**config.mk**
```make
export PLATFORM = asap7
export DESIGN_NAME = l1a_lct_match
export DESIGN_NICKNAME = d
export VERILOG_FILES = /design/src/rtl/l1a_lct_match_pkg.sv /design/src/rtl/cnt_en.sv /design/src/rtl/match_fifo.sv /design/src/rtl/l1a_lct_match.sv
export SDC_FILE = /design/constraint.sdc
export NUM_CORES = 1
export LEC_CHECK = 0
export CORE_ASPECT_RATIO = 2
export CORE_UTILIZATION = 45
export CORNER = WC
export DETAILED_ROUTE_END_ITERATION = 8
export DONT_BUFFER_PORTS = 1
export GPL_TIMING_DRIVEN = 0
export HOLD_SLACK_MARGIN = 3.0
export SLEW_MARGIN = 10
export SYNTH_ARGS = -nofsm -noshare
export SYNTH_HDL_FRONTEND = slang
export SYNTH_SLANG_ARGS = --single-unit
export TNS_END_PERCENT = 30
```
**constraint.sdc**
```tcl
# times in ps, capacitances in fF
create_clock -name CLK -period 780 [get_ports CLK]
set_input_delay 117 -clock CLK [delete_from_list [all_inputs] [get_ports CLK]]
set_output_delay 117 -clock CLK [all_outputs]
set_load 0.5 [all_outputs]
```
**src/rtl/l1a_lct_match_pkg.sv**
```systemverilog
// -----------------------------------------------------------------------------
// l1a_lct_match_pkg
// Shared definitions for the L1A / LCT matcher:
//   - FSM state encoding of the match controller
//   - width of one match entry and the position of its two fields
//   - widths of the L1A number, drop counter and LCT history
//   - pack_entry(): assembles {L1A_NUM[11:0], PATTERN[4:0]}
// -----------------------------------------------------------------------------
package l1a_lct_match_pkg;

  typedef enum logic [1:0] {
    ST_IDLE    = 2'd0,
    ST_COLLECT = 2'd1,
    ST_PUSH    = 2'd2
  } state_e;

  localparam int LCT_W      = 5;    // LCTIN[5:1]
  localparam int HIST_DEPTH = 16;   // history taps 0..15
  localparam int L1A_NUM_W  = 24;
  localparam int DROP_W     = 8;
  localparam int WIN_W      = 4;    // window counter, POST up to 15

  // Match entry layout: {L1A_NUM[11:0], PATTERN[4:0]}
  localparam int PAT_LSB    = 0;
  localparam int PAT_W      = LCT_W;
  localparam int NUM_LSB    = PAT_LSB + PAT_W;
  localparam int NUM_W      = 12;
  localparam int ENTRY_W    = NUM_LSB + NUM_W;   // 17

  function automatic logic [ENTRY_W-1:0] pack_entry(input logic [NUM_W-1:0] num,
                                                    input logic [PAT_W-1:0] pat);
    logic [ENTRY_W-1:0] e;
    e = '0;
    e[NUM_LSB +: NUM_W] = num;
    e[PAT_LSB +: PAT_W] = pat;
    return e;
  endfunction

endpackage

```
**src/rtl/cnt_en.sv**
```systemverilog
// -----------------------------------------------------------------------------
// cnt_en
// Clock-enabled up-counter with synchronous clear and optional triple modular
// redundancy. The counter wraps naturally at 2**W.
//   clk_i   : clock
//   rst_n_i : asynchronous active-low reset
//   clr_i   : synchronous clear; with ce_i in the same cycle the result is 1
//   ce_i    : count enable
//   q_o     : current count (majority-voted when TMR != 0)
// -----------------------------------------------------------------------------
module cnt_en #(
  parameter int W   = 24,
  parameter int TMR = 0
) (
  input  logic         clk_i,
  input  logic         rst_n_i,
  input  logic         clr_i,
  input  logic         ce_i,
  output logic [W-1:0] q_o
);

  logic [W-1:0] cnt_q;
  logic [W-1:0] cnt_d;
  logic [W-1:0] cnt_v;

  // Every copy advances from the voted value so a single upset copy is
  // scrubbed on the next update.
  always_comb begin
    cnt_d = cnt_v;
    if (clr_i) begin
      cnt_d = ce_i ? W'(1) : '0;
    end else if (ce_i) begin
      cnt_d = cnt_v + W'(1);
    end
  end

  always_ff @(posedge clk_i or negedge rst_n_i) begin
    if (!rst_n_i) begin
      cnt_q <= '0;
    end else begin
      cnt_q <= cnt_d;
    end
  end

  generate
    if (TMR != 0) begin : g_tmr
      logic [W-1:0] cnt_b_q;
      logic [W-1:0] cnt_c_q;

      always_ff @(posedge clk_i or negedge rst_n_i) begin
        if (!rst_n_i) begin
          cnt_b_q <= '0;
          cnt_c_q <= '0;
        end else begin
          cnt_b_q <= cnt_d;
          cnt_c_q <= cnt_d;
        end
      end

      assign cnt_v = (cnt_q & cnt_b_q) | (cnt_q & cnt_c_q) | (cnt_b_q & cnt_c_q);
    end else begin : g_single
      assign cnt_v = cnt_q;
    end
  endgenerate

  assign q_o = cnt_v;

endmodule

```
**src/rtl/match_fifo.sv**
```systemverilog
// -----------------------------------------------------------------------------
// match_fifo
// First-word-fall-through FIFO for match entries.
//   clk_i   : clock
//   rst_n_i : asynchronous active-low reset (empties the FIFO)
//   wr_i    : write request; accepted when not full, or when full and a read
//             is popping in the same cycle
//   din_i   : write data
//   rd_i    : pop request; ignored while empty
//   dout_o  : head entry, forced to 0 while empty
//   full_o  : DEPTH entries held
//   empty_o : no entries held
// DEPTH must be a power of two (>= 2) so the pointers wrap on their own.
// -----------------------------------------------------------------------------
module match_fifo #(
  parameter int WIDTH = 17,
  parameter int DEPTH = 8
) (
  input  logic             clk_i,
  input  logic             rst_n_i,
  input  logic             wr_i,
  input  logic [WIDTH-1:0] din_i,
  input  logic             rd_i,
  output logic [WIDTH-1:0] dout_o,
  output logic             full_o,
  output logic             empty_o
);

  localparam int AW = $clog2(DEPTH);

  logic [WIDTH-1:0] mem_q [DEPTH];
  logic [AW-1:0]    wr_ptr_q, wr_ptr_d;
  logic [AW-1:0]    rd_ptr_q, rd_ptr_d;
  logic [AW:0]      cnt_q,    cnt_d;
  logic             do_wr, do_rd;

  assign empty_o = (cnt_q == '0);
  assign full_o  = (cnt_q == (AW+1)'(DEPTH));

  // A pop on a full FIFO frees the slot for a write in the same cycle.
  assign do_rd = rd_i & ~empty_o;
  assign do_wr = wr_i & (~full_o | do_rd);

  always_comb begin
    wr_ptr_d = wr_ptr_q;
    rd_ptr_d = rd_ptr_q;
    cnt_d    = cnt_q;
    if (do_wr) wr_ptr_d = wr_ptr_q + AW'(1);
    if (do_rd) rd_ptr_d = rd_ptr_q + AW'(1);
    case ({do_wr, do_rd})
      2'b10:   cnt_d = cnt_q + (AW+1)'(1);
      2'b01:   cnt_d = cnt_q - (AW+1)'(1);
      default: cnt_d = cnt_q;
    endcase
  end

  always_ff @(posedge clk_i or negedge rst_n_i) begin
    if (!rst_n_i) begin
      wr_ptr_q <= '0;
      rd_ptr_q <= '0;
      cnt_q    <= '0;
    end else begin
      wr_ptr_q <= wr_ptr_d;
      rd_ptr_q <= rd_ptr_d;
      cnt_q    <= cnt_d;
    end
  end

  // Storage carries no reset; the empty mask keeps stale words off dout_o.
  always_ff @(posedge clk_i) begin
    if (do_wr) mem_q[wr_ptr_q] <= din_i;
  end

  assign dout_o = empty_o ? '0 : mem_q[rd_ptr_q];

endmodule

```
**src/rtl/l1a_lct_match.sv**
```systemverilog
// -----------------------------------------------------------------------------
// l1a_lct_match
// Matches each accepted L1A against the LCT pulses in a window of PRE cycles
// before it (plus the L1A cycle itself) and POST cycles after it, then queues
// {L1A_NUM[11:0], PATTERN[4:0]} in a FWFT FIFO.
//   CLK      : system clock
//   RST_N    : asynchronous active-low reset, release synchronised internally
//   L1A      : one-cycle L1A pulse
//   LCTIN    : LCT pulses, bits [5:1] used, bit 0 (OR of the others) ignored
//   CNT_CLR  : synchronous clear of L1A_NUM, DROP_CNT and OVFL
//   RD       : pop FIFO head (ignored while DVALID=0)
//   DOUT     : FIFO head {L1A_NUM[11:0], PATTERN[4:0]}
//   DVALID   : FIFO not empty
//   L1A_NUM  : L1As seen since reset / clear (wraps)
//   DROP_CNT : L1As arriving while a match was in progress (saturates at 255)
//   OVFL     : sticky, a match entry was lost on a full FIFO
// -----------------------------------------------------------------------------
module l1a_lct_match
  import l1a_lct_match_pkg::*;
#(
  parameter int PRE    = 4,
  parameter int POST   = 4,
  parameter int FDEPTH = 8,
  parameter int TMR    = 0
) (
  input  logic                 CLK,
  input  logic                 RST_N,
  input  logic                 L1A,
  input  logic [5:0]           LCTIN,
  input  logic                 CNT_CLR,
  input  logic                 RD,
  output logic [ENTRY_W-1:0]   DOUT,
  output logic                 DVALID,
  output logic [L1A_NUM_W-1:0] L1A_NUM,
  output logic [DROP_W-1:0]    DROP_CNT,
  output logic                 OVFL
);

  function automatic logic [DROP_W-1:0] sat_inc(input logic [DROP_W-1:0] v);
    return (&v) ? v : v + DROP_W'(1);
  endfunction

  // Reset synchroniser: assertion is immediate, release reaches the logic
  // only after two CLK edges.
  logic [1:0] rst_sync_q;
  logic       rst_n_int;

  always_ff @(posedge CLK or negedge RST_N) begin
    if (!RST_N) begin
      rst_sync_q <= '0;
    end else begin
      rst_sync_q <= {rst_sync_q[0], 1'b1};
    end
  end

  assign rst_n_int = rst_sync_q[1];

  logic [LCT_W-1:0] lct;
  logic             lct_or_unused;

  assign lct           = LCTIN[5:1];
  assign lct_or_unused = LCTIN[0];

  // LCT history: tap k holds the LCTs seen k+1 cycles ago.
  logic [LCT_W-1:0] hist_q [HIST_DEPTH];
  logic [LCT_W-1:0] pre_or;

  always_ff @(posedge CLK or negedge rst_n_int) begin
    if (!rst_n_int) begin
      for (int i = 0; i < HIST_DEPTH; i++) hist_q[i] <= '0;
    end else begin
      hist_q[0] <= lct;
      for (int i = 1; i < HIST_DEPTH; i++) hist_q[i] <= hist_q[i-1];
    end
  end

  always_comb begin
    pre_or = '0;
    for (int k = 0; k < PRE; k++) pre_or = pre_or | hist_q[k];
  end

  // L1A number counter
  logic [L1A_NUM_W-1:0] l1a_num;

  cnt_en #(
    .W   (L1A_NUM_W),
    .TMR (TMR)
  ) u_l1a_cnt (
    .clk_i   (CLK),
    .rst_n_i (rst_n_int),
    .clr_i   (CNT_CLR),
    .ce_i    (L1A),
    .q_o     (l1a_num)
  );

  assign L1A_NUM = l1a_num;

  // Match controller
  state_e           state_q, state_d;
  logic [WIN_W-1:0] win_q,   win_d;
  logic [PAT_W-1:0] pat_q,   pat_d;
  logic [NUM_W-1:0] num_q,   num_d;
  logic             push;

  always_comb begin
    state_d = state_q;
    win_d   = win_q;
    pat_d   = pat_q;
    num_d   = num_q;
    push    = 1'b0;
    case (state_q)
      ST_IDLE: begin
        if (L1A) begin
          pat_d   = pre_or | lct;
          num_d   = l1a_num[NUM_W-1:0];
          win_d   = WIN_W'(POST);
          state_d = ST_COLLECT;
        end
      end
      ST_COLLECT: begin
        pat_d = pat_q | lct;
        win_d = win_q - WIN_W'(1);
        // win_q == 1 marks the last of the POST collection cycles.
        if (win_q == WIN_W'(1)) state_d = ST_PUSH;
      end
      ST_PUSH: begin
        push    = 1'b1;
        state_d = ST_IDLE;
      end
      default: state_d = ST_IDLE;
    endcase
  end

  always_ff @(posedge CLK or negedge rst_n_int) begin
    if (!rst_n_int) begin
      state_q <= ST_IDLE;
      win_q   <= '0;
    end else begin
      state_q <= state_d;
      win_q   <= win_d;
    end
  end

  // Entry payload is only consumed in PUSH, so it carries no reset.
  always_ff @(posedge CLK) begin
    pat_q <= pat_d;
    num_q <= num_d;
  end

  // Match FIFO
  logic fifo_full;
  logic fifo_empty;

  match_fifo #(
    .WIDTH (ENTRY_W),
    .DEPTH (FDEPTH)
  ) u_fifo (
    .clk_i   (CLK),
    .rst_n_i (rst_n_int),
    .wr_i    (push),
    .din_i   (pack_entry(num_q, pat_q)),
    .rd_i    (RD),
    .dout_o  (DOUT),
    .full_o  (fifo_full),
    .empty_o (fifo_empty)
  );

  assign DVALID = ~fifo_empty;

  // Drop counter and overflow flag
  logic              dropped;
  logic              lost;
  logic [DROP_W-1:0] drop_q, drop_d;
  logic              ovfl_q, ovfl_d;

  assign dropped = L1A & (state_q != ST_IDLE);
  assign lost    = push & fifo_full & ~(RD & ~fifo_empty);

  always_comb begin
    drop_d = drop_q;
    ovfl_d = ovfl_q;
    if (CNT_CLR) begin
      drop_d = {{(DROP_W-1){1'b0}}, dropped};
      ovfl_d = 1'b0;
    end else if (dropped) begin
      drop_d = sat_inc(drop_q);
    end
    // A loss in the same cycle as a clear is still reported.
    if (lost) ovfl_d = 1'b1;
  end

  always_ff @(posedge CLK or negedge rst_n_int) begin
    if (!rst_n_int) begin
      drop_q <= '0;
      ovfl_q <= 1'b0;
    end else begin
      drop_q <= drop_d;
      ovfl_q <= ovfl_d;
    end
  end

  assign DROP_CNT = drop_q;
  assign OVFL     = ovfl_q;

endmodule
```
**asap7_excerpts/config.mk**
```make
# Some lines of asap7/config.mk
# The design's config.mk overrides what is set with ?=.
export DONT_USE_CELLS          = *x1p*_ASAP7* *xp*_ASAP7*
export DONT_USE_CELLS          += SDF* ICG*
export IO_PLACER_H             ?= M4
export IO_PLACER_V             ?= M5
export MIN_ROUTING_LAYER       ?= M2
export MIN_CLK_ROUTING_LAYER   ?= M4
export MAX_ROUTING_LAYER       ?= M7
```
**asap7_excerpts/tech.lef**
```lef
# Some lines of asap7/lef/asap7_tech_1x_201209.lef
LAYER M1
  TYPE ROUTING ;
  DIRECTION VERTICAL ;
  PITCH 0.036 ;
  WIDTH 0.018 ;
END M1
LAYER M2
  TYPE ROUTING ;
  DIRECTION HORIZONTAL ;
  WIDTH 0.018 ;
  PITCH 0.045 0.036 ;
END M2
LAYER M3
  TYPE ROUTING ;
  DIRECTION VERTICAL ;
  PITCH 0.036 ;
  WIDTH 0.018 ;
END M3
LAYER M4
  TYPE ROUTING ;
  DIRECTION HORIZONTAL ;
  PITCH 0.048 ;
  WIDTH 0.024 ;
END M4
LAYER M5
  TYPE ROUTING ;
  DIRECTION VERTICAL ;
  PITCH 0.048 ;
  WIDTH 0.024 ;
END M5
LAYER M6
  TYPE ROUTING ;
  DIRECTION HORIZONTAL ;
  PITCH 0.064 ;
  WIDTH 0.032 ;
END M6
LAYER M7
  TYPE ROUTING ;
  DIRECTION VERTICAL ;
  PITCH 0.064 ;
  WIDTH 0.032 ;
  TYPE ROUTING ;
  DIRECTION VERTICAL ;
END M7
# Some lines of asap7/lef/asap7sc7p5t_28_R_1x_220121a.lef
SITE asap7sc7p5t
  CLASS CORE ;
  SIZE 0.054 BY 0.270 ;
END asap7sc7p5t
```
**asap7_excerpts/setRC.tcl**
```tcl
# Some lines of asap7/setRC.tcl
# kohm/um and fF/um, for estimates until the routed wires are extracted.
set_layer_rc -layer M2 -resistance 4.62311E-02 -capacitance 1.84542E-01
set_layer_rc -layer M3 -resistance 3.63251E-02 -capacitance 1.53955E-01
set_layer_rc -layer M4 -resistance 2.03083E-02 -capacitance 1.89434E-01
set_layer_rc -layer M5 -resistance 1.93005E-02 -capacitance 1.71593E-01
set_layer_rc -layer M6 -resistance 1.18619E-02 -capacitance 1.76146E-01
set_layer_rc -layer M7 -resistance 1.25311E-02 -capacitance 1.47030E-01
set_wire_rc -signal -resistance 3.23151E-02 -capacitance 1.73323E-01
set_wire_rc -clock -resistance 5.13971E-02 -capacitance 1.44549E-01
```
**asap7_excerpts/cells.lib**
```liberty
/* Parts of the Liberty data used for synthesis and timing (excerpt, values as in the source). It
   holds, for a selection of cell families, the type with the most instances after synthesis of the
   first run. Some cells of the worst setup path after layout of the first run are included. Delay
   tables are given for some arcs of that path, cut to the rows and columns near its slews and
   loads. Of an arc's conditions, only those that set its delay on the path are kept. All files have
   the units and conditions of the first. Everything else is left out. */
/* asap7/lib/NLDM/asap7sc7p5t_AO_RVT_SS_nldm_211120.lib.gz */
library (asap7sc7p5t_AO_RVT_SS_nldm_211120) {
  delay_model : table_lookup;
  capacitive_load_unit (1,ff);
  leakage_power_unit : "1pW";
  time_unit : "1ps";
  voltage_unit : "1V";
  nom_temperature : 100;
  nom_voltage : 0.63;
  operating_conditions (PVT_0P63V_100C) {
    process : 1;
    temperature : 100;
    voltage : 0.63;
  }
  cell (AOI21x1_ASAP7_75t_R) {
    area : 0.11664;
    leakage_power () {
      value : 1808.77;
    }
    pin (Y) {
      direction : output;
      function : "(!A1 * !B) + (!A2 * !B)";
      max_capacitance : 23.04;
    }
    pin (A1) {
      direction : input;
      capacitance : 1.02945;
    }
    pin (A2) {
      direction : input;
      capacitance : 0.885352;
    }
    pin (B) {
      direction : input;
      capacitance : 1.06635;
    }
  }
}
/* asap7/lib/NLDM/asap7sc7p5t_INVBUF_RVT_SS_nldm_220122.lib.gz */
library (asap7sc7p5t_INVBUF_RVT_SS_nldm_211120) {
  lu_table_template (delay_template_7x7_x1) {
    variable_1 : input_net_transition;
    variable_2 : total_output_net_capacitance;
  }
  cell (BUFx2_ASAP7_75t_R) {
    area : 0.0729;
    pin (Y) {
      direction : output;
      function : "A";
      max_capacitance : 92.16;
      timing () {
        related_pin : "A";
        timing_sense : positive_unate;
        timing_type : combinational;
        cell_fall (delay_template_7x7_x1) {
          index_1 ("40, 80, 160");
          index_2 ("2.88, 5.76, 11.52");
          values ( \
            "44.6455, 52.5143, 66.8659", \
            "56.051, 64.2226, 78.8034", \
            "71.0918, 79.6918, 94.6481" \
          );
        }
      }
    }
    pin (A) {
      direction : input;
      capacitance : 0.5065;
    }
  }
  cell (INVx1_ASAP7_75t_R) {
    area : 0.04374;
    leakage_power () {
      value : 707.158;
    }
    pin (Y) {
      direction : output;
      function : "!A";
      max_capacitance : 46.08;
      timing () {
        related_pin : "A";
        timing_sense : negative_unate;
        timing_type : combinational;
        cell_fall (delay_template_7x7_x1) {
          index_1 ("40, 80, 160, 320");
          index_2 ("1.44, 2.88, 5.76");
          values ( \
            "23.5335, 31.9242, 45.8725", \
            "32.2549, 44.0278, 61.344", \
            "43.8698, 60.0924, 84.6722", \
            "59.4999, 82.2933, 116.631" \
          );
        }
      }
    }
    pin (A) {
      direction : input;
      capacitance : 0.578766;
    }
  }
}
/* asap7/lib/NLDM/asap7sc7p5t_OA_RVT_SS_nldm_211120.lib.gz */
library (asap7sc7p5t_OA_RVT_SS_nldm_211120) {
  lu_table_template (delay_template_7x7_x1) {
    variable_1 : input_net_transition;
    variable_2 : total_output_net_capacitance;
  }
  cell (OA211x2_ASAP7_75t_R) {
    area : 0.11664;
    pin (Y) {
      direction : output;
      function : "(A1 * B * C) + (A2 * B * C)";
      max_capacitance : 92.16;
      timing () {
        related_pin : "C";
        timing_sense : positive_unate;
        timing_type : combinational;
        when : "(A1 * A2 * B)";
        cell_fall (delay_template_7x7_x1) {
          index_1 ("40, 80");
          index_2 ("1.44, 2.88");
          values ( \
            "67.6786, 73.9354", \
            "82.7357, 88.9136" \
          );
        }
      }
    }
    pin (A1) {
      direction : input;
      capacitance : 0.452518;
    }
    pin (A2) {
      direction : input;
      capacitance : 0.481403;
    }
    pin (B) {
      direction : input;
      capacitance : 0.364942;
    }
    pin (C) {
      direction : input;
      capacitance : 0.375156;
    }
  }
}
/* asap7/lib/NLDM/asap7sc7p5t_SEQ_RVT_SS_nldm_220123.lib */
library (asap7sc7p5t_SEQ_RVT_SS_nldm_220123) {
  lu_table_template (delay_template_7x7) {
    variable_1 : input_net_transition;
    variable_2 : total_output_net_capacitance;
  }
  cell (DFFASRHQNx1_ASAP7_75t_R) {
    area : 0.37908;
    pin (QN) {
      direction : output;
      function : "IQN";
      max_capacitance : 46.08;
      timing () {
        related_pin : "CLK";
        timing_sense : non_unate;
        timing_type : rising_edge;
        cell_rise (delay_template_7x7) {
          index_1 ("20, 40");
          index_2 ("5.76, 11.52");
          values ( \
            "124.919, 163.711", \
            "131.846, 170.7" \
          );
        }
      }
    }
    pin (CLK) {
      direction : input;
      capacitance : 0.433982;
    }
    pin (D) {
      direction : input;
      capacitance : 0.527811;
    }
    pin (RESETN) {
      direction : input;
      capacitance : 0.704025;
    }
    pin (SETN) {
      direction : input;
      capacitance : 1.02641;
    }
    ff (IQN,IQNN) {
      clear : "!SETN";
      clocked_on : "CLK";
      next_state : "!D";
      preset : "!RESETN";
    }
  }
  cell (DFFHQNx1_ASAP7_75t_R) {
    area : 0.2916;
    leakage_power () {
      value : 3148.24;
    }
    pin (QN) {
      direction : output;
      function : "IQN";
      max_capacitance : 46.08;
    }
    pin (CLK) {
      direction : input;
      capacitance : 0.446638;
    }
    pin (D) {
      direction : input;
      capacitance : 0.524726;
    }
    ff (IQN,IQNN) {
      clocked_on : "CLK";
      next_state : "!D";
    }
  }
}
/* asap7/lib/NLDM/asap7sc7p5t_SIMPLE_RVT_SS_nldm_211120.lib.gz */
library (asap7sc7p5t_SIMPLE_RVT_SS_nldm_211120) {
  lu_table_template (delay_template_7x7_x1) {
    variable_1 : input_net_transition;
    variable_2 : total_output_net_capacitance;
  }
  cell (AND3x1_ASAP7_75t_R) {
    area : 0.08748;
    pin (Y) {
      direction : output;
      function : "(A * B * C)";
      max_capacitance : 46.08;
      timing () {
        related_pin : "C";
        timing_sense : positive_unate;
        timing_type : combinational;
        cell_fall (delay_template_7x7_x1) {
          index_1 ("10, 20, 40, 80");
          index_2 ("0.72, 1.44");
          values ( \
            "23.9155, 27.985", \
            "27.5578, 31.6213", \
            "34.0864, 38.1808", \
            "43.0254, 47.39" \
          );
        }
      }
    }
    pin (A) {
      direction : input;
      capacitance : 0.548668;
    }
    pin (B) {
      direction : input;
      capacitance : 0.511133;
    }
    pin (C) {
      direction : input;
      capacitance : 0.510343;
    }
  }
  cell (OR3x1_ASAP7_75t_R) {
    area : 0.08748;
    pin (Y) {
      direction : output;
      function : "(A) + (B) + (C)";
      max_capacitance : 46.08;
      timing () {
        related_pin : "B";
        timing_sense : positive_unate;
        timing_type : combinational;
        cell_fall (delay_template_7x7_x1) {
          index_1 ("10, 20, 40");
          index_2 ("1.44, 2.88");
          values ( \
            "49.032, 58.0555", \
            "51.1394, 60.1678", \
            "55.5064, 64.4964" \
          );
        }
      }
    }
    pin (A) {
      direction : input;
      capacitance : 0.549179;
    }
    pin (B) {
      direction : input;
      capacitance : 0.510903;
    }
    pin (C) {
      direction : input;
      capacitance : 0.511424;
    }
  }
}
```
# Word level (Yosys, flattened, before mapping)
# Memory sizes are Yosys's and may differ from the RTL's.
# Index checks and enable logic that the tools add are counted.
# classes
add_sub_neg,7
multipliers,0
n_div,0
n_lt_le_gt_ge,0
eq_ne,9
shift,0
n_mux,20
bitwise,14
n_reduce_logical,13
# op_table
cell,count
$mux W24,2
$or A5 B5 Y5,5
$add A24 B1 Y24 const B,1
$mux W8,3
$mux W17,1
$pmux W4 S2,2
$reduce_bool A2 Y1,6
$pmux W5 S2,1
$add A8 B1 Y8 const B,1
$reduce_and A2 Y1,4
$reduce_and A8 Y1,1
$sub A4 B1 Y4 const B,2
$add A3 B1 Y3 const B,2
$mux W1,6
$ne A2 B2 Y1 const B,3
$and A1 B1 Y1,5
$mux W5,1
$add A4 B1 Y4 const B,1
$eq A2 B1 Y1 const B,2
$eq A2 B2 Y1 const B,2
$eq A4 B1 Y1 const B,1
$eq A4 B4 Y1 const B,1
$logic_not A4 Y1,1
$mux W2,2
5 further kinds,7
# word_totals
reg_bits,88
latch_bits,0
ram_bits,136
romBits,0
out_inout_bits,51
mem_count,1
# memory_table
name,depth,word_bits,read_ports,rd_ports_with_merged_regs,write_ports,line_no,rtl
u_fifo.mem_q,8,17,1,0,1,match_fifo.sv:31,logic [WIDTH-1:0] mem_q [DEPTH];

# Longest topological paths before layout
# Gate-level depths: netlist of the first run.
# depth
word_depth,7
depth_mapped,8

# Hierarchy
# From an unflattened synthesis of the first run, not the netlist that was laid out.
# unflattened
hier_cells,1200
hier_area_um2,158.528
# by_module_without_submodules
mod,n_inst,cells_per_inst,area_each_um2,seq_area_each_um2
match_fifo,1,816,104.232,43.448
l1a_lct_match,1,221,32.426,18.983
cnt_en,1,163,21.870,9.098

# Worst setup path before layout of the first run
# OpenSTA, ideal clock, no wires.
# synth_path
kind,register to output
from,reg u_fifo.rd_ptr_q[0]
to,out DOUT[0]
arrival_time_ps,343.9
required_ps,663.0
path_slack_ps,319.1
stages_incl_launch_ff,7
cell_sequence,DFFASRHQNx1 BUFx2 BUFx2 NAND2x1 OA211x2 OR3x1 AND3x1
# synth_between
elab_chain_len,2
# synth_lines
item,line_no,rtl
"start, declared",match_fifo.sv:33,"logic [AW-1:0] rd_ptr_q, rd_ptr_d;"
"start signal, assigned",match_fifo.sv:64,rd_ptr_q <= rd_ptr_d;
$mem_v2 Z8 W17,-,
$mux W17,match_fifo.sv:74,assign dout_o = empty_o ? '0 : mem_q[rd_ptr_q];
"end, declared",l1a_lct_match.sv:32,"output logic [ENTRY_W-1:0] DOUT,"
# Every way passes these cells.

# Worst setup path after layout of the first run
# layout_path
from,reg u_fifo.rd_ptr_q[1]
to,out DOUT[10]
# The elaborated chain is that of the path after synthesis.

# Use of the excerpt's cells after synthesis of the first run
# synth_cell_usage
lib_cell,count,total_area_um2
DFFHQNx1,153,44.615
AOI21x1,141,16.446
INVx1,138,6.036
AND3x1,122,10.673
BUFx2,83,6.051
OA211x2,76,8.865
DFFASRHQNx1,71,26.915
OR3x1,65,5.686
types not in the excerpt (33),306,31.799
all cells,1155,157.085

# Cell delays on the worst setup path of the routed design of the first run
# Loads are pin plus wire capacitance. Wire resistance can move a delay away from a plain table lookup.
# layout_launch
kind,register to output
launch_clk_at_ps,116.5
# layout_path_arcs
lib_cell,arc,edges,input_wire_delay_ps,in_slew_ps,load_cap_fF,arc_delay_ps
DFFASRHQNx1,CLK->QN,rise->rise,0.0,25.6,6.56,131.6
INVx1,A->Y,rise->fall,1.7,115.3,5.14,67.0
BUFx2,A->Y,fall->fall,0.2,79.4,7.62,67.6
OA211x2,C->Y,fall->fall,3.4,50.3,0.86,69.0
OR3x1,B->Y,fall->fall,0.1,21.2,1.57,52.1
AND3x1,C->Y,fall->fall,0.3,28.2,0.61,29.6
# layout_path_end
arrival_time_ps,539.1
required_ps,663.0
path_slack_ps,123.9

==> flow_results.org, run 1 <==
** Synthesis
- By instance count, the leading cell after synthesis is DFFHQNx1_ASAP7_75t_R.
- In this run the biggest area consumer among cell types represents 28.4% of the synthesized area.
- Post-synth top cells :: 153 x DFFHQNx1_ASAP7_75t_R, 141 x AOI21x1_ASAP7_75t_R, 138 x INVx1_ASAP7_75t_R
- Post-synthesis cell count :: 1155
- In this run the mean area of a mapped cell was 0.136 um^2.
- By area the synthesized netlist is led by DFFHQNx1_ASAP7_75t_R 28%, DFFASRHQNx1_ASAP7_75t_R 17%, AOI21x1_ASAP7_75t_R 10%.
- Number of synthesis warnings :: 1
- The most used flip-flop cell after synthesis is DFFHQNx1_ASAP7_75t_R.
- Post-synthesis instance area :: 157 um^2
- The synthesized design contains 224 register bits.
- Largest area contributor in the synthesized netlist :: DFFHQNx1_ASAP7_75t_R
- Cell variety after synth :: 41
- After synthesis, the share of flip-flops with an asynchronous set or reset is 31.7%.
- The share of the Yosys chip area taken by registers is 45.5%.

** Routing
- Uppermost metal layer occupied by signal nets :: M5
- M4 Routed Length :: 195 um
- After detailed routing, the average wire length per cell comes to 2.39 um.
- Using the TritonRoute via totals, the vias-per-cell ratio works out to 7.13.
- In this run the remaining antenna-violating nets after routing total 0.
- Number of design rule violations left after detail routing :: 0
- WL M3 :: 2.08 mm
- Routed via count :: 10400
- Detailed-route wire length :: 3.48 mm
- Initial drt markers :: 232
- For this block, wires on M2 add up to 1.15 mm.
- The first detailed-routing pass took 4 iterations.

** Place
- PortBufs :: 0
- After legalization and detailed placement, the total HPWL measured 2.69 mm.
- Routability-driven placement finished with a final weighted congestion of 0.581.

** Hold path
- Min-delay worst type :: in2async

** Clock tree
- Clock insertion delay at the later pin of the skew report :: 121 ps
- Clock buffers created by TritonCTS :: 13
- In this run the number of H-tree levels came out at 1.
- Clock tree from TritonCTS :: built
- Clock tree synthesis selected as its root buffer the cell BUFx8_ASAP7_75t_R.
- Worst-path clk slew :: 26 ps
- Sink count of the clock tree :: 224
- The clock passes through at most 3 buffers.

** Setup path
- STA classifies the critical path endpoint as a primary output.
- Worst Path Class, Setup :: reg2out
- Arrival time of the worst setup path :: 539 ps
- STA puts the critical path data required time at 663 ps.
- Of all nets on the critical path, the largest fanout is 10.
- STA classifies the critical path startpoint as a flop.
- The worst register-to-register path has a depth of 8.

** Floorplanning
- Count of standard-cell rows :: 97
- Core outline area :: 345 um^2
- From bottom edge to top edge, the die measures 28.4 um.
- Measured along the x axis, the die boundary spans 15.2 um.
- Initial Util :: 45.5%
- The die covers 432 um^2.
- During I/O placement, the number of pins put on the boundary was 62.

** Power
- For this design the ratio of total power to cell area is 4930 nW/um^2.
- Total power for the finished layout comes to 848 uW.
- For this design the static power due to leakage is 1.92 uW.
- Peak supply drop :: 0.00213 V

** Timing
- Final hold analysis gives a worst-case slack of 11.6 ps.
- Final Slew Violations :: 0
- The final critical path takes up 84.1% of the cycle.
- Number of endpoints with negative hold slack in the final report :: 0
- In this run the tightest slew margin relative to its limit is 47.8%.
- For the finished layout, the period the worst path requires is 656 ps.
- For the pin with the worst max-slew slack, the measured transition is 167 ps.
- Final setup vio count :: 0
- Clock tree skew after final layout :: 15.7 ps
- Based on the critical path, the design can be clocked at up to 1.52 GHz.
- Adding up every negative setup slack in the final design gives 0 ps.
- Unrepaired setup endpoints after global routing :: false

** GRT
- Total Routing Usage GR :: 9.77%
- Vias in the first global route :: 9733
- Maximum number of pins on one net before global-route repair :: 34
- The first global-routing pass estimated 5.32 mm of wire.
- The total overflow left after global routing is 0.

** Final layout
- The post-route netlist has 25.9% of its cells at a drive strength greater than 1.
- Fill cell count :: 1844
- Sequential cell area :: 71.5 um^2
- P&R area growth vs syn :: 9.45%
- Combined area of the multi-input logic cells :: 71.2 um^2
- Final core utilization :: 49.8%
- Diodes inserted :: 0
- The net count of the finished layout is 1267.

** Run
- Max cap viols :: 0

** Outcome
- The run finished with clean final reports.
[stage by stage]
step           instances  setup slack, ps  instance area, um^2
3_3_place_gp        1420              258                  166
2_1_floorplan       1226              319                  160
4_1_cts             1456              125                  172
3_5_place_dp        1422              256                  167
6_report            1456              124                  172
5_1_grt             1456              106                  172
[what timing repair did]
item | in CTS | in global routing
endpoints found under the hold margin | 7 | 0
setup buffers | 0 | 0
resized for setup | 0 | 0
hold buffers | 12 | 0
[worst paths after layout]
kind                                                startpoint                             to  slack, ps
worst max-delay path            u_fifo.rd_ptr_q[1]$_DFFE_PN0P_                       DOUT[10]        124
worst min-delay path                                     RST_N        rst_sync_q[0]$_DFF_PN0_         12
worst max register to register     u_fifo.cnt_q[0]$_DFFE_PN0P_    u_fifo.cnt_q[2]$_DFFE_PN0P_        294
worst min register to register         rst_sync_q[0]$_DFF_PN0_        rst_sync_q[1]$_DFF_PN0_         70
max in group asynchronous              rst_sync_q[1]$_DFF_PN0_  u_l1a_cnt.q_o[22]$_DFFE_PN0P_        554
min in group CLK                                      LCTIN[4]             pat_q[3]$_DFFE_PP_         25
[logic make-up after synthesis]
logic type / synth area share, %
DFF: 45.5
other: 0.0278
adders and majority gates: 0.130
and+or+nand+nor: 20.1
buffers and inverters: 9.12
AOI/OAI and AO/OA: 23.9
xor gates and xnor gates: 1.13
[metal layers]
| layer | GRT usage (%) | vias to the layer above |
|---|---|---|
| M4 | 1.79 | 60 |
| M5 | 1.55 | 0 |
| M3 | 24.8 | 375 |
| M2 | 18.3 | 5909 |
| M7 | 0 | - |
| M1 | - | 4042 |
| M6 | 0 | 0 |
[state kept, by name, indices dropped and copies added, names as in the netlist, 4 cells and up]
signal	count
win_q	4
u_l1a_cnt.q_o	24
DROP_CNT	8
u_fifo.cnt_q	4
u_fifo.mem_q	136
num_q	12
pat_q	5
hist_q	20
[cells in the final DEF (no fill, tap or decap), types with 3 or more instances in the layout]
cell type and n:
AOI21x1_ASAP7_75t_R 141, BUFx2_ASAP7_75t_R 98, AO21x1_ASAP7_75t_R 8, OAI22x1_ASAP7_75t_R 5, OA211x2_ASAP7_75t_R 76, BUFx8_ASAP7_75t_R 3, OR4x2_ASAP7_75t_R 5, NAND2x1_ASAP7_75t_R 92
OR3x1_ASAP7_75t_R 65, OR4x1_ASAP7_75t_R 12, OR2x2_ASAP7_75t_R 5, XNOR2x2_ASAP7_75t_R 10, OR5x1_ASAP7_75t_R 3, NOR2x1_ASAP7_75t_R 10, NAND2x2_ASAP7_75t_R 3, BUFx6f_ASAP7_75t_R 7
BUFx4f_ASAP7_75t_R 4, AND4x1_ASAP7_75t_R 10, OA21x2_ASAP7_75t_R 69, AND3x2_ASAP7_75t_R 3, AND5x1_ASAP7_75t_R 3, BUFx3_ASAP7_75t_R 10, BUFx16f_ASAP7_75t_R 12, DFFHQNx1_ASAP7_75t_R 153
TIEHIx1_ASAP7_75t_R 72, DFFASRHQNx1_ASAP7_75t_R 71, INVx2_ASAP7_75t_R 4, INVx1_ASAP7_75t_R 137, AO221x1_ASAP7_75t_R 3, AND2x2_ASAP7_75t_R 11, AND3x1_ASAP7_75t_R 122, OAI21x1_ASAP7_75t_R 20
[final cells by class]
type	count	area share [%]
Clock buffer	19	2.47
Sequential cell	224	41.6
Tap cell	194	3.29
Inverter	141	3.64
Multi-Input combinational cell	688	41.4
Timing Repair Buffer	14	0.882
Clock inverter	3	0.161
Buffer	101	4.72
Tie cell	72	1.83
[power by group]
group | internal, uW | switching [uW] | total (uW) | leakage, uW
Combinational | 149 | 189 | 339 | 1.16
Clock | 88.3 | 91.7 | 180 | 0.0928
Sequential | 304 | 23.9 | 329 | 0.666
Total | 541 | 304 | 848 | 1.92
[worst max-delay path, cell delays in order (launching register included)]
cell	delay (ps)
DFFASRHQNx1_ASAP7_75t_R	132
INVx1_ASAP7_75t_R	67
BUFx2_ASAP7_75t_R	68
OA211x2_ASAP7_75t_R	69
OR3x1_ASAP7_75t_R	52
AND3x1_ASAP7_75t_R	30
(Power assumes the default switching activity.)
==> run 2, diff against run 1 <==
==> constraint.sdc (replaced) <==
# times in ps, capacitances in fF
create_clock -name CLK -period 603 [get_ports CLK]
set_input_delay 90.45 -clock CLK [delete_from_list [all_inputs] [get_ports CLK]]
set_output_delay 90.45 -clock CLK [all_outputs]
set_load 0.5 [all_outputs]
==> run 2 against run 1 <==
Sequential cell count unchanged; sequential share of layout area down 0.16 points; die area unchanged; count of clock-buffer cells in the layout unchanged; clock power up 29%; via count up 0.23%; critical path depth up 1; sequential power up 29%; final area up 0.39%; cell count up 0.55%; total power up 30%; wire length up 0.55%; critical path type unchanged; largest cell class unchanged; highest routed layer unchanged.
==> flow_results.org, run 2 (same netlist as run 1, synthesis figures left out) <==
** Setup path
- In this run the worst path has a maximum fanout of 10.
- Critical path cell sequence :: BUFx2, BUFx3, NAND2x1, OA211x2, OR3x1, AND3x1
- On the critical path, the stage with the largest delay is an instance of DFFASRHQNx1_ASAP7_75t_R.
- Arrival time of the worst setup path :: 499 ps
- Element type at the critical path start :: flop
- Endpoint type of the worst setup path :: primary output
- Required @ worst endpoint :: 513 ps
- The critical path in this run is classified as reg2out.
- Crit path largest cell delay :: 103 ps

** Final layout
- Diodes inserted :: 0
- The multi-input combinational cells in the finished layout cover a total of 71.2 um^2.
- The top cell types in the final layout, fill and taps aside, are 153 x DFFHQNx1_ASAP7_75t_R, 141 x AOI21x1_ASAP7_75t_R, 137 x INVx1_ASAP7_75t_R.
- Relative to the synthesized area, the layout overhead comes to 9.88%.
- Fill cell count :: 1843
- Total non-filler cell area in the finished layout :: 173 um^2
- Leaving out fill and tap cells, the most frequent cell in the layout is DFFHQNx1_ASAP7_75t_R.
- Register with the highest flop count :: u_fifo.mem_q
- Max FFs per register :: 136
- The net count of the finished layout is 1275.
- Share of post-route cells with drive strength above 1 :: 26.4%
- The finished layout holds 1464 standard cells, fillers aside.
- Sequential cell area :: 71.5 um^2

** GRT
- The first global-routing pass estimated 5.34 mm of wire.
- The number of global-route vias before repair was 9766.
- Global routing used 9.81% of the available tracks across all layers.
- Maximum number of pins on one net before global-route repair :: 34
- Overflow left after global routing :: 0

** Power
- Leakage component of the power :: 1.93 uW
- The internal portion of the total power is 703 uW.
- Part of the total power dissipated in the clock network :: 21.2%
- Sequential power share :: 38.6%
- Total design power :: 1100 uW
- Dividing total power by cell area gives a power density of 6370 nW/um^2.
- Combinational fraction of design power :: 40.2%
- IR analysis of the VDD net gives a maximum drop of 0.00287 V.
- In this run switching power makes up 35.9% of total power.
- Reported net switching power :: 395 uW

** Timing
- Measured against its own limit, the worst slew margin works out to 47.2%.
- Final setup vio count :: 0
- Final Slew Violations :: 0
- After layout, the minimum clock period comes to 589 ps.
- Number of endpoints with negative hold slack in the final report :: 0
- The final critical path takes up 97.7% of the cycle.
- Unrepaired setup endpoints after global routing :: true
- Slew @ Worst Pin :: 169 ps
- Max Clk Rate :: 1.70 GHz
- Clock tree skew after final layout :: 15.6 ps

** Outcome
- The flow ran to the end, and the final reports show no timing, DRC or antenna violations.

** Routing
- Initial drt markers :: 254
- In the routed design, unresolved DRC markers number 0.
- Routed via count :: 10400
- After detailed routing, the average wire length per cell comes to 2.39 um.
- In the final routing, the length of wire on M2 measures 1.16 mm.
- WL M3 :: 2.09 mm
- M4 Routed Length :: 194 um
- Using the TritonRoute via totals, the vias-per-cell ratio works out to 7.11.
- Length of the first detailed-routing pass in iterations :: 4
- Once detail routing completed, the nets flagged for antenna violations numbered 0.
- The final layout contains routed wiring with a total length of 3.50 mm.

** Place
- The HPWL after detailed placement is 2.69 mm.
- Summing all placed instances gives a cell area of 167 um^2.
- Routability cong. :: 0.581
- In this run the tool buffered the top-level ports with 0 buffer cells.
- In this run, placement finished with an instance count of 1422.

** Floorplanning
- Total Die Area :: 432 um^2
- Once the floorplan was initialized, standard cells occupied 45.5% of the core.
- The floorplan has 97 rows.
- Top-Level Pins :: 62
- The die is 15.2 um wide.
- The region available for standard cell placement spans 345 um^2.
- Die height :: 28.4 um

** Clock tree
- After clock tree synthesis, the clock-pin slew on the worst setup and hold paths is 30 ps.
- Sink count of the clock tree :: 224
- Clock tree from TritonCTS :: built
- Clk root buf :: BUFx8_ASAP7_75t_R
- CTS built an H-tree with a depth of 1.
- Counting the buffers created by CTS gives 13.
- The later pin in the worst-skew pair is clocked with a latency of 121 ps.
- Clock Tree Buf Depth :: 3

** Hold path
- The min-delay analysis places its worst path in the category in2reg.

** Run
- Max-cap violations in this run came to 0.
run 2: worst paths after layout:
| path | to | slack [ps] | cells after the start | from |
|---|---|---|---|---|
| setup / recovery | DOUT[4] | 14 | 6 | u_fifo.rd_ptr_q[0]$_DFFE_PN0P_ |
| min in group asynchronous | rst_sync_q[0]$_DFF_PN0_ | 30 | 4 | RST_N |
| hold reg to reg | hist_q[64]$_DFF_PN0_ | 71 | 1 | hist_q[69]$_DFF_PN0_ |
| max in group asynchronous | u_l1a_cnt.q_o[22]$_DFFE_PN0P_ | 377 | 3 | rst_sync_q[1]$_DFF_PN0_ |
| hold / removal | OVFL$_DFFE_PN0P_ | 19 | 3 | RD |
| setup reg to reg | u_fifo.cnt_q[2]$_DFFE_PN0P_ | 118 | 8 | u_fifo.cnt_q[3]$_DFFE_PN0P_ |
run 2: timing repair:
item	4_1_cts	5_1_grt
setup buffers	1	0
gates resized for setup	3	2
endpoints found under the hold margin	12	2
endpoints found under the setup margin	17	8
hold buffers	18	1
pin swaps	0	0
run 2: area by class of cell:
type / instances / area share, %
tie cells: 72 / 1.82
multi-input cells: 688 / 41.2
plain buffers: 101 / 4.76
inverters: 141 / 3.62
flip-flops and latches: 224 / 41.4
clock buffers: 19 / 2.46
clock inverters: 3 / 0.161
well taps: 194 / 3.28
repair buffers: 22 / 1.22
run 2: power by group through the flow:
stage          combinational [uW]  clock, uW  sequential (uW)
6_report                      443        233              424
5_1_grt                       463        246              426
4_1_cts                       443        237              424
3_5_place_dp                  437          0              436
3_3_place_gp                  434          0              435
2_1_floorplan                 365          0              431
run 2: worst max-delay path: cells and delay by family (launching register included):
family	cells	cell delay [ps]
AO/OA/AOI/OAI	1	53
buffers and inverters	2	123
flip-flops	1	103
AND/OR/NAND/NOR	3	99
run 2: metrics by stage:
stage               setup WS [ps]  hold slack, ps  TNS (ps)  util (%)
floorplan                     157            62.2         0         -
global placement             92.5            62.3         0      48.1
detailed placement            105            62.3         0      48.3
CTS                          4.04            3.57         0      50.0
global route                -3.60            12.4     -22.8      50.0
finish                       13.8            19.0         0      50.0
run 2: layer usage:
metal / share of wire (%) / track usage, %
M7: 0 / 0
M6: 0 / 0
M5: 1.6 / 1.55
M4: 5.5 / 1.79
M3: 60 / 24.9
M2: 33 / 18.3
==> run 3, diff against run 2 <==
--- a/config.mk
+++ b/config.mk
@@ -12,7 +12,8 @@
 export DONT_BUFFER_PORTS = 1
 export GPL_TIMING_DRIVEN = 0
 export HOLD_SLACK_MARGIN = 3.0
-export SLEW_MARGIN = 10
+export SETUP_SLACK_MARGIN = 30.0
+export SLEW_MARGIN = 20
 export SYNTH_ARGS = -nofsm -noshare
 export SYNTH_HDL_FRONTEND = slang
 export SYNTH_SLANG_ARGS = --single-unit
==> run 3 against run 2 <==
Total power up 2.4%; count of clock-buffer cells in the layout decreased by 2; register-to-register slack better by 5 ps; critical path depth decreased by 1; sequential power about the same; non-clock buffer count grew 1.
==> flow_results.org, run 3 (same netlist as run 1, synthesis figures left out) <==
** Routing
- After detailed routing, the average wire length per cell comes to 2.39 um.
- Number of design rule violations left after detail routing :: 0
- Routed via count :: 10400
- Length of the first detailed-routing pass in iterations :: 4
- Using the TritonRoute via totals, the vias-per-cell ratio works out to 7.11.
- After the first detailed-routing iteration, the DRC count stood at 222.
- Detailed-route wire length :: 3.51 mm
- Remaining antenna violation count after routing :: 0

** Final layout
- Final cell count without fillers :: 1464
- Commonest cells after routing, fill and taps aside :: 153 x DFFHQNx1_ASAP7_75t_R, 141 x AOI21x1_ASAP7_75t_R, 135 x INVx1_ASAP7_75t_R
- 0 antenna diodes ended up in the layout.
- For this run, the share of the core covered by cells in the final layout is 50.3%.
- Register with the highest flop count :: u_fifo.mem_q
- The filler cells instantiated in the layout total 1873.
- The final layout contains 1276 nets.
- Share of post-route cells with drive strength above 1 :: 26.5%
- Most common library cell in the layout ignoring fill and taps :: DFFHQNx1_ASAP7_75t_R
- The register with the most flip-flops in the layout has 136 of them.
- Compared with the post-synthesis result, the final layout area differs by 10.6%.
- After routing the design area is 174 um^2.

** Timing
- Unrepaired setup endpoints after global routing :: true
- Slew @ Worst Pin :: 163 ps
- Based on the critical path, the design can be clocked at up to 1.76 GHz.
- Setup violations remaining at the end of the flow were counted as 0.
- The final count of hold timing violations is 0.
- Final Slew Violations :: 0
- Of the available clock period, the critical path in the final layout requires 94.4%.
- Headroom to the max-slew limit came out at 49.0%.
- Clock period minus worst slack :: 569 ps
- Sum of negative setup slack :: 0 ps
- Clock skew on the completed layout was measured at 9.74 ps.

** Clock tree
- The clock passes through at most 3 buffers.
- Clock insertion delay at the later pin of the skew report :: 115 ps
- After clock tree synthesis, the clock-pin slew on the worst setup and hold paths is 26 ps.
- Sink count of the clock tree :: 224
- Number of levels the H-tree was split into :: 1
- Clk root buf :: BUFx8_ASAP7_75t_R
- Buffers inserted during clock tree synthesis total 13.
- TritonCTS built the clock tree.

** Floorplanning
- Initial Util :: 45.5%
- The core region is 345 um^2.
- Horizontal die dimension :: 15.2 um
- The die is 28.4 um tall.
- Top-Level Pins :: 62
- Count of standard-cell rows :: 97
- The die covers 432 um^2.

** Setup path
- Required @ worst endpoint :: 513 ps
- Arrival time of the worst setup path :: 479 ps
- STA classifies the critical path startpoint as a flop.
- Along the worst path, the maximum fanout reaches 10.
- The worst setup path is captured at a primary output.
- Worst Path Class, Setup :: reg2out

** Power
- The worst-case IR drop observed on VDD is 0.00279 V.
- Leakage component of the power :: 1.96 uW
- For this design the ratio of total power to cell area is 6480 nW/um^2.

** Place
- Cell Count Post-Placement :: 1422
- PortBufs :: 0
- Estimated wirelength of the detail-placed design :: 2.70 mm
- Summing all placed instances gives a cell area of 167 um^2.
- Routability-driven placement finished with a final weighted congestion of 0.581.

** GRT
- The first global-routing pass estimated 5.36 mm of wire.
- Entering global routing, the biggest net connects 31 pins.
- The number of global-route vias before repair came to 9892.
- Overflow left after global routing :: 0
- Total Routing Usage GR :: 9.82%

** Run
- Max cap viols :: 0

** Hold path
- Min-delay worst type :: in2reg

** Outcome
- The flow ran to the end, and the final reports show no timing, DRC or antenna violations.
-- run 3: area by class of cell --
type / instances / area [um^2] / share of cell area [%]
Tap cell: 194 / 5.66 / 3.26
Inverter: 141 / 6.28 / 3.62
Timing Repair Buffer: 24 / 2.27 / 1.31
Multi-Input combinational cell: 688 / 71.2 / 41.0
Sequential cell: 224 / 71.5 / 41.2
Clock buffer: 17 / 4.53 / 2.61
Clock inverter: 4 / 0.350 / 0.201
Buffer: 100 / 8.75 / 5.04
Tie cell: 72 / 3.15 / 1.81
-- run 3: final timing paths --
| path | from | to | slack [ps] | cells after the start |
|---|---|---|---|---|
| max reg2reg | u_fifo.cnt_q[3]$_DFFE_PN0P_ | u_fifo.cnt_q[2]$_DFFE_PN0P_ | 123 | 8 |
| min in group asynchronous | RST_N | rst_sync_q[1]$_DFF_PN0_ | 29 | 4 |
| max | u_fifo.rd_ptr_q[1]$_DFFE_PN0P_ | DOUT[4] | 34 | 5 |
| min | CNT_CLR | u_l1a_cnt.q_o[10]$_DFFE_PN0P_ | 20 | 2 |
| min reg2reg | rst_sync_q[0]$_DFF_PN0_ | rst_sync_q[1]$_DFF_PN0_ | 70 | 1 |
| max in group asynchronous | rst_sync_q[1]$_DFF_PN0_ | u_l1a_cnt.q_o[6]$_DFFE_PN0P_ | 362 | 3 |
-- run 3: timing repair --
| item | 4_1_cts | 5_1_grt |
|---|---|---|
| hold buffers | 19 | 0 |
| endpoints found under the hold margin | 12 | 0 |
| gates cloned | 0 | 1 |
| resized for setup | 13 | 18 |
| endpoints found under the setup margin | 17 | 16 |
| setup buffers | 1 | 1 |
-- run 3: metrics by stage --
step                hold slack [ps]  worst slack, ps  power, uW
floorplan                      62.2              157        795
global placement               62.3             92.5        869
detailed placement             62.3              105        872
CTS                            19.4             30.6       1120
global route                   17.2             26.7       1160
finish                         19.7             33.6       1130
-- run 3: worst max-delay path: stages, from the launching register on --
cell	delay, ps
DFFASRHQNx1_ASAP7_75t_R	116
BUFx3_ASAP7_75t_R	50
BUFx2_ASAP7_75t_R	50
OA211x2_ASAP7_75t_R	68
OR3x1_ASAP7_75t_R	49
AND3x1_ASAP7_75t_R	31
-- run 3: routing by layer --
metal  track usage [%]  routed length, um  vias to the layer above  share of wire (%)
M7                   0                  0                        -                  0
M6                   0                  0                        0                  0
M5                1.71                 67                        0                1.9
M4                1.78                190                       47                5.4
M3                24.9               2100                      377                 60
M2                18.2               1150                     5919                 33
M1                   -                  -                     4059                  -
-- run 3: where the power goes --
part	leakage, uW	total [uW]	internal [uW]	switching (uW)
clock	0.102	246	126	120
sequential	0.666	425	394	30.5
combinational	1.19	455	206	248
total	1.96	1130	726	398
